==> src/rtl/patch_fetch_ctrl.sv <==
`default_nettype none
// ============================================================================
//  Module   : patch_fetch_ctrl
//  Purpose  : Walks a sliding-window scan over an image and issues one fetch
//             request per CHUNK-column slice of each window row. Every loaded
//             chunk produces a one-cycle cycle_detect pulse for the lane
//             enable generator.
//  Ports    : clk, rst (async, active-low)
//             start, patch_size, stride, img_width, img_height : scan config
//             fetch_ack                : memory has loaded the requested chunk
//             fetch_req                : chunk request, held until acknowledged
//             row_base, col_base       : top row / first column of the chunk
//             cycle_detect             : one pulse per loaded chunk
//             done, cfg_err            : completion / rejection pulses
//             busy                     : scan in progress
//  Revision : 1.0 - initial release
// ============================================================================
module patch_fetch_ctrl #(
  parameter int DIM_W = 8,
  parameter int CHUNK = 8
) (
  input  logic             clk,
  input  logic             rst,
  input  logic             start,
  input  logic [2:0]       patch_size,
  input  logic [2:0]       stride,
  input  logic [DIM_W-1:0] img_width,
  input  logic [DIM_W-1:0] img_height,
  input  logic             fetch_ack,
  output logic             fetch_req,
  output logic [DIM_W-1:0] row_base,
  output logic [DIM_W-1:0] col_base,
  output logic             cycle_detect,
  output logic             done,
  output logic             busy,
  output logic             cfg_err
);

  // IDLE  : waiting for start
  // CHECK : validating the latched configuration
  // REQ   : request outstanding, waiting for fetch_ack
  // PULSE : chunk loaded, cycle_detect high; advance decided at its end
  // NEXT  : first cycle of a re-issued request after an advance; it accepts
  //         fetch_ack exactly like REQ so back-to-back acks lose no cycle
  // FIN   : done cycle; start is still ignored here
  typedef enum logic [2:0] {
    IDLE  = 3'd0,
    CHECK = 3'd1,
    REQ   = 3'd2,
    PULSE = 3'd3,
    NEXT  = 3'd4,
    FIN   = 3'd5
  } state_t;

  localparam logic [DIM_W:0]   CHUNK_EXT = (DIM_W+1)'(CHUNK);
  localparam logic [DIM_W-1:0] CHUNK_STEP = DIM_W'(CHUNK);

  state_t           state;
  logic [2:0]       cfg_patch;
  logic [2:0]       cfg_stride;
  logic [DIM_W-1:0] cfg_width;
  logic [DIM_W-1:0] cfg_height;

  // End-of-row / end-of-image tests are done one bit wider than the
  // coordinate buses so a chunk or window near the top of the range cannot
  // wrap and look like it still fits.
  logic [DIM_W:0] chunk_end;
  logic [DIM_W:0] next_row_end;
  logic           last_chunk;
  logic           last_row;
  logic           patch_ok;
  logic           cfg_ok;

  assign chunk_end    = {1'b0, col_base} + CHUNK_EXT;
  assign next_row_end = {1'b0, row_base} + (DIM_W+1)'(cfg_stride) + (DIM_W+1)'(cfg_patch);
  assign last_chunk   = chunk_end >= {1'b0, cfg_width};
  assign last_row     = next_row_end > {1'b0, cfg_height};

  assign patch_ok = (cfg_patch == 3'd3) || (cfg_patch == 3'd5) || (cfg_patch == 3'd7);
  assign cfg_ok   = patch_ok
                 && (cfg_stride != 3'd0)
                 && (cfg_stride <= cfg_patch)
                 && (cfg_width  >= DIM_W'(cfg_patch))
                 && (cfg_height >= DIM_W'(cfg_patch));

  always_ff @(posedge clk or negedge rst) begin
    if (!rst) begin
      state        <= IDLE;
      cfg_patch    <= '0;
      cfg_stride   <= '0;
      cfg_width    <= '0;
      cfg_height   <= '0;
      fetch_req    <= 1'b0;
      row_base     <= '0;
      col_base     <= '0;
      cycle_detect <= 1'b0;
      done         <= 1'b0;
      busy         <= 1'b0;
      cfg_err      <= 1'b0;
    end else begin
      // Pulse outputs default low; each state raises them for one cycle.
      cycle_detect <= 1'b0;
      done         <= 1'b0;
      cfg_err      <= 1'b0;

      case (state)
        IDLE: begin
          if (start) begin
            cfg_patch  <= patch_size;
            cfg_stride <= stride;
            cfg_width  <= img_width;
            cfg_height <= img_height;
            busy       <= 1'b1;
            state      <= CHECK;
          end
        end

        CHECK: begin
          if (!cfg_ok) begin
            done    <= 1'b1;
            cfg_err <= 1'b1;
            busy    <= 1'b0;
            state   <= FIN;
          end else begin
            row_base  <= '0;
            col_base  <= '0;
            fetch_req <= 1'b1;
            state     <= REQ;
          end
        end

        REQ, NEXT: begin
          if (fetch_ack) begin
            fetch_req    <= 1'b0;
            cycle_detect <= 1'b1;
            state        <= PULSE;
          end else begin
            state <= REQ;
          end
        end

        PULSE: begin
          if (!last_chunk) begin
            col_base  <= col_base + CHUNK_STEP;
            fetch_req <= 1'b1;
            state     <= NEXT;
          end else if (!last_row) begin
            // The next window row still fits, so row_base + stride
            // cannot overflow here.
            col_base  <= '0;
            row_base  <= row_base + DIM_W'(cfg_stride);
            fetch_req <= 1'b1;
            state     <= NEXT;
          end else begin
            done  <= 1'b1;
            busy  <= 1'b0;
            state <= FIN;
          end
        end

        FIN: begin
          state <= IDLE;
        end

        default: begin
          state <= IDLE;
        end
      endcase
    end
  end

endmodule
`default_nettype wire

==> config.mk <==
export PLATFORM = asap7
export DESIGN_NAME = patch_fetch_ctrl
export DESIGN_NICKNAME = d
export VERILOG_FILES = /design/src/rtl/patch_fetch_ctrl.sv
export SDC_FILE = /design/constraint.sdc
export NUM_CORES = 1
export LEC_CHECK = 0
export BUFFER_PORTS_ARGS = -buffer_cell BUFx2_ASAP7_75t_R
export CORE_ASPECT_RATIO = 0.9
export CORE_UTILIZATION = 25
export CORNER = WC
export CTS_CLUSTER_SIZE = 14
export DETAILED_ROUTE_END_ITERATION = 12
export PLACE_DENSITY = 0.55
export SLEW_MARGIN = 15
export SYNTH_ARGS = -nofsm -noshare
export SYNTH_HDL_FRONTEND = slang
export SYNTH_SLANG_ARGS = --single-unit
==> constraint.sdc <==
# times in ps, capacitances in fF
create_clock -name clk -period 1490 [get_ports clk]
set_clock_uncertainty 10 [all_clocks]
set_input_delay 149 -clock clk [delete_from_list [all_inputs] [get_ports clk]]
set_output_delay 149 -clock clk [all_outputs]
set_load 5 [all_outputs]
==> results.json, run 1 <==
{
  "cts_buffer_depth": 2,
  "wl_m4_microns": 89,
  "antenna_cells": 0,
  "synth-compound-area-share_pct": 27.6,
  "dieArea_sq_um": 233,
  "io_pins": 47,
  "drive_gt1_share_pct": 30.7,
  "crit_chain": "INVx1 > FAx1 > OR2x2 > MAJx2 > AOI211x1 > FAx1 > INVx1 > OA31x2 > OA21x2 > AND5x1 > OA31x2 > OR3x2 > AO32x1",
  "path_class": "register to register",
  "synth-xor-area-share_pct": 2.56,
  "drc": 0,
  "synth.area.top_cells": "DFFASRHQNx1 (37%), AO21x1 (7.4%), NOR2x1 (4.4%)",
  "end_kind": "register",
  "grtUsageTotal_pct": 5.00,
  "syn_avg_cell_area_sq_um": 0.140,
  "peakVddDrop_mv": 0.605,
  "wl_m3_microns": 448,
  "synth.distinct_cells": 48,
  "synthAdderAreaFrac_pct": 4.45,
  "async_flop_share_pct": 100,
  "setup_viol": 0,
  "hold_path.class": "input pin to async pin",
  "crit_path_start_kind": "register",
  "routabilityCongestion": 0.561,
  "dieWidth_microns": 16.0,
  "nets": 419,
  "fin_crit_ps": 928,
  "wl_microns": 961,
  "die_h_microns": 14.6,
  "viasPerCell": 6.63,
  "drt_iter0_drc": 90,
  "root_buffer": "BUFx4",
  "synth_seq_cells": 43,
  "rows": 46,
  "via_count": 3177,
  "fin_area_sq_um": 50.4,
  "io_buffers": 43,
  "grt_pass1_wl_mm": 1.51,
  "regToRegSetupSlack_ps": 562,
  "ys_seq_area_share_pct": 37.1,
  "tightest_slew_ps": 217,
  "clock-sinks": 43,
  "clk_pin_slew_ps": 42,
  "grt_pass1_vias": 2950,
  "power.leakage_nw": 462,
  "initial_core_util_pct": 25.4,
  "fillers": 841,
  "cp_max_fo": 9,
  "ys_warn_count": 1,
  "maxCapViolations": 0,
  "multi_input_area_sq_um": 23.5,
  "slew_headroom_pct": 32.3,
  "hold_ws_ps": 54.5,
  "grt-ovfl-total": 0,
  "cts_tree": "built",
  "numCtsBuffers": 5,
  "grt_max_degree": 32,
  "htreeDepth": 2,
  "cp.arrival_ps": 973,
  "critPathMaxStageDelay_ps": 145,
  "synthTopCellsByCount": "DFFASRHQNx1 (43), AO21x1 (37), INVx1 (34), NOR2x1 (22), AND3x1 (17)",
  "cts_hold_buffers": 0,
  "synthSimpleGateAreaFrac_pct": 19.0,
  "firstDrtPassIters": 3,
  "synth_comb_area_leader": "compound AO/OA/AOI/OAI gates",
  "min_period_over_period_pct": 62.3,
  "tns_ps": 0,
  "wl_per_cell_microns": 2.01,
  "postCtsSetupBuffers": 0,
  "status": "finished clean",
  "place_area_sq_um": 49.5,
  "pwr_density_cell_nw_per_um2": 3160,
  "regArea_sq_um": 16.3,
  "maxSlewViolCount": 0,
  "worstPathRequired_ps": 1535,
  "finalHoldViolCount": 0,
  "yosysTopAreaCell": "DFFASRHQNx1",
  "core_sq_um": 173,
  "cts_resized": 0,
  "ys.flop_type": "DFFASRHQNx1",
  "crit_slowest_cell": "FAx1",
  "syn_inst": 314,
  "clk_latency_ps": 84,
  "grt_setup_unrepaired": "false",
  "synthDominantCellAreaShare_pct": 37.1,
  "syn_area_sq_um": 43.9,
  "syn_to_final_growth_pct": 14.7,
  "antenna_left": 0,
  "yosysMostFrequentCell": "DFFASRHQNx1",
  "fmax_ghz": 1.08,
  "wl_m2_microns": 402,
  "dp_hpwl_microns": 761
}
sequential cells by signal, indices dropped and copies added (netlist names):
name and count:
busy 1, cfg_err 1, cfg_height 8, cfg_patch 3, cfg_stride 3, cfg_width 8, col_base 5, cycle_detect 1
done 1, fetch_req 1, row_base 8, state 3
layer usage:
metal | track usage, % | part of all wire [%]
M2 | 12.1 | 42
M3 | 9.57 | 47
M6 | 0 | 0
M7 | 0 | 0
M5 | 0.848 | 2.3
M4 | 1.82 | 9.3
report_power, final:
part	internal, mW	total [mW]	switching (mW)
registers	0.0373	0.0507	0.0133
clock network	0.00753	0.0169	0.00939
logic	0.0454	0.0916	0.0458
total	0.0902	0.159	0.0685
placed cells by master, fill, tap and decap left out, types with 6 or more instances in the layout:
cell type and n:
AO22x1 8, INVx1 34, BUFx2 44, DFFASRHQNx1 43, AND2x2 13, AO21x1 37
OA211x2 6, AND3x1 17, TIEHIx1 43, NOR2x1 22, OR2x2 8, OA21x2 9
NAND2x1 6, FAx1 7, OR3x1 9
worst paths after layout:
path	startpoint	to	cells past startpoint
min	rst	cfg_err$_DFF_PN0_	1
max reg2reg	cfg_patch[1]$_DFFE_PN0P_	col_base[6]$_DFFE_PN0P_	13
min reg2reg	busy$_DFFE_PN0P_	busy$_DFFE_PN0P_	1
min in group clk	busy$_DFFE_PN0P_	busy$_DFFE_PN0P_	1
max	cfg_patch[1]$_DFFE_PN0P_	col_base[6]$_DFFE_PN0P_	13
max in group asynchronous	rst	cfg_stride[0]$_DFFE_PN0P_	2
worst max-delay path: cells and delay by family, from the launching register on:
kind | cells | cell delay [ps]
compound gates | 5 | 237
fa+ha+maj | 3 | 292
buf+inv | 2 | 73
flops | 1 | 107
simple gates | 3 | 177
layout make-up:
| type | count | area share, % |
|---|---|---|
| multi-input cells | 208 | 46.7 |
| flip-flops and latches | 43 | 32.4 |
| repair buffers | 44 | 6.37 |
| well taps | 92 | 5.33 |
| tie cells | 46 | 3.99 |
| inverters | 38 | 3.44 |
| clock buffers | 6 | 1.42 |
| clock inverters | 2 | 0.347 |
cell families after synthesis:
kind of cell	count (synthesis)
flip-flops	43
XOR/XNOR	7
buffers and inverters	61
AO/OA/AOI/OAI	99
AND/OR/NAND/NOR	91
other	2
adder cells (fa/ha/maj)	11
through the flow:
stage | util (%) | power, mW | worst slack (ps) | instances
floorplan | - | 0.134 | 556 | 358
global placement | 28.6 | 0.142 | 596 | 471
detailed placement | 28.6 | 0.143 | 570 | 471
CTS | 29.1 | 0.160 | 562 | 479
global route | 29.1 | 0.166 | 524 | 479
finish | 29.1 | 0.159 | 562 | 479
Power figures use the tool's default switching activity.
==> inputs of run 2 (changes only) <==
--- a/config.mk
+++ b/config.mk
@@ -5,13 +5,14 @@
 export SDC_FILE = /design/constraint.sdc
 export NUM_CORES = 1
 export LEC_CHECK = 0
+export ABC_AREA = 1
 export BUFFER_PORTS_ARGS = -buffer_cell BUFx2_ASAP7_75t_R
 export CORE_ASPECT_RATIO = 0.9
 export CORE_UTILIZATION = 25
 export CORNER = WC
 export CTS_CLUSTER_SIZE = 14
 export DETAILED_ROUTE_END_ITERATION = 12
-export PLACE_DENSITY = 0.55
+export PLACE_DENSITY = 0.56
 export SLEW_MARGIN = 15
 export SYNTH_ARGS = -nofsm -noshare
 export SYNTH_HDL_FRONTEND = slang
==> constraint.sdc (replaced) <==
# times in ps, capacitances in fF
create_clock -name clk -period 800 [get_ports clk]
set_clock_uncertainty 10 [all_clocks]
set_input_delay 80 -clock clk [delete_from_list [all_inputs] [get_ports clk]]
set_output_delay 80 -clock clk [all_outputs]
set_load 5 [all_outputs]
==> results.json, run 2 <==
{
  "status": "finished clean",
  "nets": 491,
  "syn_avg_cell_area_sq_um": 0.132,
  "die_h_microns": 15.1,
  "holdPathStages": 2,
  "wl_m4_microns": 70,
  "worstPathRequired_ps": 846,
  "rows": 48,
  "combPwrFrac_pct": 64.5,
  "min_period_over_period_pct": 95.1,
  "place_area_sq_um": 54.7,
  "power.share.clock_pct": 9.7,
  "dieArea_sq_um": 249,
  "fmax_ghz": 1.31,
  "ys_seq_area_share_pct": 34.3,
  "maxCapViolations": 0,
  "final_common_cell": "BUFx2",
  "dieWidth_microns": 16.5,
  "io_buffers": 43,
  "initial_core_util_pct": 25.3,
  "end_kind": "register",
  "setup_viol": 0,
  "maxSlewViolCount": 0,
  "pwr_density_cell_nw_per_um2": 6050,
  "antenna_left": 0,
  "crit-reg2reg-capture": "row_base[0]$_DFFE_PN0P_",
  "synth.area.top_cells": "DFFASRHQNx1 (34%), OAI21x1 (7.1%), NAND2x1 (6.1%)",
  "syn_to_final_growth_pct": 17.9,
  "p_seq_share_pct": 25.8,
  "yosysTopAreaCell": "DFFASRHQNx1",
  "wl_m2_microns": 428,
  "slew_headroom_pct": 23.7,
  "clk_pin_slew_ps": 40,
  "r2r_cells": 17,
  "critPathMaxStageDelay_ps": 117,
  "p_sw_uw": 165,
  "wl_m3_microns": 493,
  "syn_inst": 361,
  "grt-ovfl-total": 0,
  "peakVddDrop_mv": 1.83,
  "cts_tree": "built",
  "async_flop_share_pct": 100,
  "fin_crit_ps": 761,
  "dp_hpwl_microns": 831,
  "power.leakage_nw": 551,
  "via_count": 3341,
  "wl_mm": 1.01,
  "finalHoldViolCount": 0,
  "crit_path_start_kind": "register",
  "fin_cells": 555,
  "drive_gt1_share_pct": 28.8,
  "holdPathEnd": "cfg_width[3]$_DFFE_PN0P_",
  "path_buf_inv": 4,
  "tightest_slew_ps": 244,
  "syn_area_sq_um": 47.5,
  "clk_latency_ps": 84,
  "htreeDepth": 2,
  "io_pins": 47,
  "antenna_cells": 0,
  "place_inst": 543,
  "synth.distinct_cells": 38,
  "fin_area_sq_um": 56.0,
  "grtUsageTotal_pct": 5.12,
  "path_class": "register to register",
  "wl_per_cell_microns": 1.83,
  "synthDominantCellAreaShare_pct": 34.3,
  "hold_path.startpoint": "img_width[3]",
  "crit_chain": "FAx1 > BUFx2 > NAND2x2 > INVx2 > OAI21x1 > AOI21x1 > NAND2x2 > INVx2 > FAx1 > NOR2x1 > NAND2x1 > NOR2x1 > AOI21x1 > OAI21x1 > BUFx3 > OAI21x1 > NAND2x2",
  "worstSetupStartpoint": "cfg_patch[2]$_DFFE_PN0P_",
  "crit_slowest_cell": "DFFASRHQNx1",
  "grt_max_degree": 30,
  "fillers": 906,
  "cp.arrival_ps": 807,
  "firstDrtPassIters": 3,
  "synth_seq_cells": 43,
  "cp_top_family": "adder cells",
  "grt_pass1_vias": 3267,
  "ys_warn_count": 1,
  "grt_pass1_wl_mm": 1.65,
  "core_sq_um": 188,
  "path_depth": 17,
  "drt_iter0_drc": 74,
  "regToRegSetupSlack_ps": 39,
  "largest_registers": "cfg_height (8), cfg_width (8), row_base (8)",
  "hold_ws_ps": 9.70,
  "ys.flop_type": "DFFASRHQNx1",
  "cts_buffer_depth": 2,
  "routabilityCongestion": 0.583,
  "yosysMostFrequentCell": "INVx1",
  "p_int_uw": 173,
  "cp_max_fo": 15,
  "synthTopCellsByCount": "INVx1 (44), DFFASRHQNx1 (43), NAND2x1 (33), NOR2x1 (31)",
  "root_buffer": "BUFx4",
  "hold_path.class": "input pin to register",
  "numCtsBuffers": 5,
  "most-common-layout-cells": "BUFx2 (55), DFFASRHQNx1 (43), TIEHIx1 (43), INVx1 (42), NAND2x1 (33)",
  "sw_frac_of_total_pct": 48.7,
  "drc": 0,
  "reg2reg_from": "cfg_patch[2]$_DFFE_PN0P_",
  "viasPerCell": 6.02,
  "grt_setup_unrepaired": "false",
  "clock-sinks": 43
}
-- run 2: cell count changes after synthesis, sizes merged, moves of 5 or more --
cell	previous run	this run
OAI21	5	29
OR4	5	0
OR3	10	4
AO22	8	1
AO21	38	26
INV	38	62
NAND2	7	48
OR2	8	2
BUF	23	14
AOI21	3	15
AND2	13	7
AND3	17	29
NOR2	22	34
NAND3	0	9
-- run 2: logic make-up (layout without fill, tap and decap cells) --
group / after synthesis / after routing / share of synthesized area, %
xor gates and xnor gates: 7 / 7 / 2.42
AOI/OAI and AO/OA: 86 / 86 / 19.8
adders and majority gates: 11 / 11 / 4.11
buffers and inverters: 76 / 130 / 10.2
other: 2 / 46 / 0.184
and+or+nand+nor: 136 / 136 / 29.0
DFF: 43 / 43 / 34.3
-- run 2: area by class of cell --
| class | count | area (sq um) | share of cell area [%] |
|---|---|---|---|
| well taps | 96 | 2.80 | 5.00 |
| flip-flops and latches | 43 | 16.3 | 29.1 |
| clock inverters | 1 | 0.0875 | 0.156 |
| multi-input cells | 240 | 26.3 | 47.0 |
| repair buffers | 60 | 4.48 | 7.99 |
| inverters | 62 | 3.18 | 5.67 |
| tie cells | 46 | 2.01 | 3.59 |
| clock buffers | 7 | 0.860 | 1.54 |
-- run 2: worst register-to-register path, delay by kind of cell (launching register included) --
| kind | cells | stage delay (ps) |
|---|---|---|
| fa+ha+maj | 2 | 169 |
| buf+inv | 4 | 149 |
| compound gates | 5 | 129 |
| simple gates | 6 | 160 |
| flops | 1 | 117 |
-- run 2: per-layer routing --
metal | global-route usage (%) | up-vias | part of all wire [%]
M1 | - | 1283 | -
M2 | 12.0 | 1881 | 42
M3 | 10.2 | 147 | 49
M4 | 1.85 | 30 | 6.9
M5 | 0.820 | 0 | 2.1
M6 | 0 | 0 | 0
M7 | 0 | - | 0
-- run 2: how the worst max path moves through the flow --
stage | endpoint | slack (ps)
6_report | row_base[0]$_DFFE_PN0P_ | 39
5_1_grt | row_base[0]$_DFFE_PN0P_ | 0.6
4_1_cts | row_base[0]$_DFFE_PN0P_ | 30
3_5_place_dp | row_base[0]$_DFFE_PN0P_ | -33
3_3_place_gp | row_base[0]$_DFFE_PN0P_ | -14
2_1_floorplan | row_base[1]$_DFFE_PN0P_ | -110
-- run 2: repair_timing --
item / in CTS / in global routing
hold endpoints to repair: 14 / 0
resized for setup: 0 / 1
setup endpoints to repair: 16 / 7
pin swaps: 2 / 0
hold buffers: 1 / 0
gates cloned: 0 / 0
setup buffers: 3 / 0
-- run 2: per-stage QoR --
step | worst slack [ps] | total power [mW] | setup TNS, ps | utilization (%)
4_1_cts | 29.7 | 0.341 | 0 | 29.9
3_3_place_gp | -14.4 | 0.302 | -81.6 | 29.2
2_1_floorplan | -110 | 0.278 | -1399 | -
3_5_place_dp | -33.2 | 0.305 | -386 | 29.2
6_report | 38.9 | 0.339 | 0 | 29.9
5_1_grt | 0.595 | 0.356 | 0 | 29.9
-- run 2: power by group through the flow --
| stage | Sequential [mW] | Combinational [mW] | Clock (mW) |
|---|---|---|---|
| after global routing | 0.0896 | 0.231 | 0.0351 |
| after floorplan | 0.0867 | 0.191 | 0 |
| after detailed placement | 0.0890 | 0.216 | 0 |
| final | 0.0875 | 0.219 | 0.0327 |
| after global placement | 0.0888 | 0.214 | 0 |
| after CTS | 0.0878 | 0.220 | 0.0336 |
==> inputs of run 3 (changes only) <==
--- a/config.mk
+++ b/config.mk
@@ -7,12 +7,14 @@
 export LEC_CHECK = 0
 export ABC_AREA = 1
 export BUFFER_PORTS_ARGS = -buffer_cell BUFx2_ASAP7_75t_R
+export CELL_PAD_IN_SITES_DETAIL_PLACEMENT = 1
+export CELL_PAD_IN_SITES_GLOBAL_PLACEMENT = 2
 export CORE_ASPECT_RATIO = 0.9
 export CORE_UTILIZATION = 25
 export CORNER = WC
 export CTS_CLUSTER_SIZE = 14
 export DETAILED_ROUTE_END_ITERATION = 12
-export PLACE_DENSITY = 0.56
+export PLACE_DENSITY = 0.72
 export SLEW_MARGIN = 15
 export SYNTH_ARGS = -nofsm -noshare
 export SYNTH_HDL_FRONTEND = slang
==> results.json, run 3 (synthesis results as in run 2) <==
{
  "path_depth": 17,
  "path_buf_inv": 4,
  "drive_gt1_share_pct": 29.2,
  "grt_pass1_vias": 3273,
  "crit_chain": "FAx1 > BUFx3 > NAND2x2 > INVx2 > OAI21x1 > AOI21x1 > NAND2x2 > INVx2 > FAx1 > NOR2x1 > NAND2x1 > NOR2x1 > AOI21x1 > OAI21x1 > BUFx6f > OAI21x1 > NAND2x2",
  "critPathMaxStageDelay_ps": 122,
  "min_period_over_period_pct": 94.9,
  "syn_to_final_growth_pct": 17.9,
  "status": "finished clean",
  "io_pins": 47,
  "r2r_cells": 17,
  "tightest_slew_ps": 204,
  "tns_ps": 0,
  "grtUsageTotal_pct": 5.29,
  "grt-ovfl-total": 0,
  "grt_max_degree": 29,
  "pwr_density_cell_nw_per_um2": 6050,
  "rows": 48,
  "core_sq_um": 188,
  "wl_m4_microns": 66,
  "io_buffers": 43,
  "worstSetupEndpoint": "row_base[0]$_DFFE_PN0P_",
  "end_kind": "register",
  "crit-reg2reg-capture": "row_base[0]$_DFFE_PN0P_",
  "reg2reg_from": "cfg_patch[2]$_DFFE_PN0P_",
  "regArea_sq_um": 16.3,
  "regToRegSetupSlack_ps": 41,
  "antenna_cells": 0,
  "fin_crit_ps": 759,
  "dieWidth_microns": 16.5,
  "numCtsBuffers": 5,
  "root_buffer": "BUFx4",
  "fin_area_sq_um": 56.1,
  "drc": 0,
  "grt_setup_unrepaired": "false",
  "largest_registers": "cfg_height (8), cfg_width (8), row_base (8)",
  "clk_pin_slew_ps": 43,
  "p_sw_uw": 166,
  "finalHoldViolCount": 0,
  "clock-sinks": 43,
  "most-common-layout-cells": "BUFx2 (55), DFFASRHQNx1 (43), TIEHIx1 (43), INVx1 (40), NAND2x1 (33)",
  "grt_pass1_wl_mm": 1.69,
  "worstSetupStartpoint": "cfg_patch[2]$_DFFE_PN0P_",
  "wl_mm": 1.05,
  "cp_max_fo": 10,
  "dieArea_sq_um": 249,
  "via_count": 3377,
  "peakVddDrop_mv": 1.32,
  "fmax_ghz": 1.32,
  "wl_m2_microns": 448,
  "antenna_left": 0,
  "crit_path_start_kind": "register",
  "power.leakage_nw": 555,
  "routabilityCongestion": 0.533,
  "fillers": 1062,
  "htreeDepth": 2,
  "initial_core_util_pct": 25.3,
  "firstDrtPassIters": 2,
  "combPwrFrac_pct": 64.7,
  "final_common_cell": "BUFx2",
  "hold_path.startpoint": "img_width[4]",
  "cts_tree": "built",
  "sw_frac_of_total_pct": 49.1,
  "cp.arrival_ps": 806,
  "setup_viol": 0,
  "clk_latency_ps": 85,
  "nets": 491,
  "viasPerCell": 6.08,
  "maxSlewViolCount": 0,
  "hold_path.class": "input pin to register",
  "wl_per_cell_microns": 1.90,
  "cts_buffer_depth": 2,
  "drt_iter0_drc": 50,
  "dp_hpwl_microns": 864,
  "slew_headroom_pct": 36.3,
  "cp_top_family": "adder cells",
  "p_seq_share_pct": 26.0,
  "hold_ws_ps": 8.08,
  "multi_input_area_sq_um": 26.3,
  "die_h_microns": 15.1,
  "power.share.clock_pct": 9.3,
  "path_class": "register to register",
  "crit_slowest_cell": "FAx1",
  "place_area_sq_um": 54.9,
  "wl_m3_microns": 513,
  "worstPathRequired_ps": 847,
  "p_int_uw": 172,
  "maxCapViolations": 0
}
-- run 3: power by group through the flow --
stage | clock network, mW | registers [mW] | logic [mW]
CTS | 0.0322 | 0.0884 | 0.219
finish | 0.0315 | 0.0883 | 0.219
floorplan | 0 | 0.0867 | 0.191
global route | 0.0338 | 0.0902 | 0.232
detailed placement | 0 | 0.0897 | 0.218
global placement | 0 | 0.0897 | 0.216
-- run 3: metrics by stage --
| stage | power [mW] | util [%] | cells | setup slack (ps) |
|---|---|---|---|---|
| finish | 0.339 | 29.9 | 555 | 40.6 |
| global route | 0.356 | 29.9 | 555 | 1.70 |
| CTS | 0.340 | 29.8 | 554 | 26.6 |
| detailed placement | 0.308 | 29.3 | 544 | -18.1 |
| global placement | 0.306 | 29.3 | 544 | -0.450 |
| floorplan | 0.278 | - | 405 | -110 |
-- run 3: worst min path at each step --
stage                                to  slack, ps  depth (start not counted)
5_1_grt        cfg_width[4]$_DFFE_PN0P_          5                          2
4_1_cts        cfg_width[4]$_DFFE_PN0P_          6                          2
2_1_floorplan          busy$_DFFE_PN0P_         42                          0
6_report       cfg_width[4]$_DFFE_PN0P_          8                          2
3_5_place_dp      fetch_req$_DFFE_PN0P_         76                          1
3_3_place_gp      fetch_req$_DFFE_PN0P_         76                          1
-- run 3: final cells by class --
| cell class | instances | area share, % |
|---|---|---|
| tap | 96 | 4.99 |
| clock buffer | 6 | 1.22 |
| multi-input combinational | 240 | 46.9 |
| inverter | 62 | 5.72 |
| sequential | 43 | 29.1 |
| timing repair buffer | 60 | 8.14 |
| tie | 46 | 3.59 |
| clock inverter | 2 | 0.338 |
-- run 3: metal layers --
layer  part of all wire (%)  up-vias  GRT usage, %
M1                        -     1281             -
M2                       43     1943          12.2
M3                       49      128          10.6
M4                      6.3       25          1.77
M5                      2.3        0          1.15
M6                        0        0             0
M7                        0        -             0
-- run 3: repair_timing --
action	CTS	global route
setup buffers	1	1
endpoints found under the hold margin	15	0
gates cloned	0	0
setup endpoints to repair	15	6
resized for setup	0	3
pin swaps	1	2
hold buffers	1	0
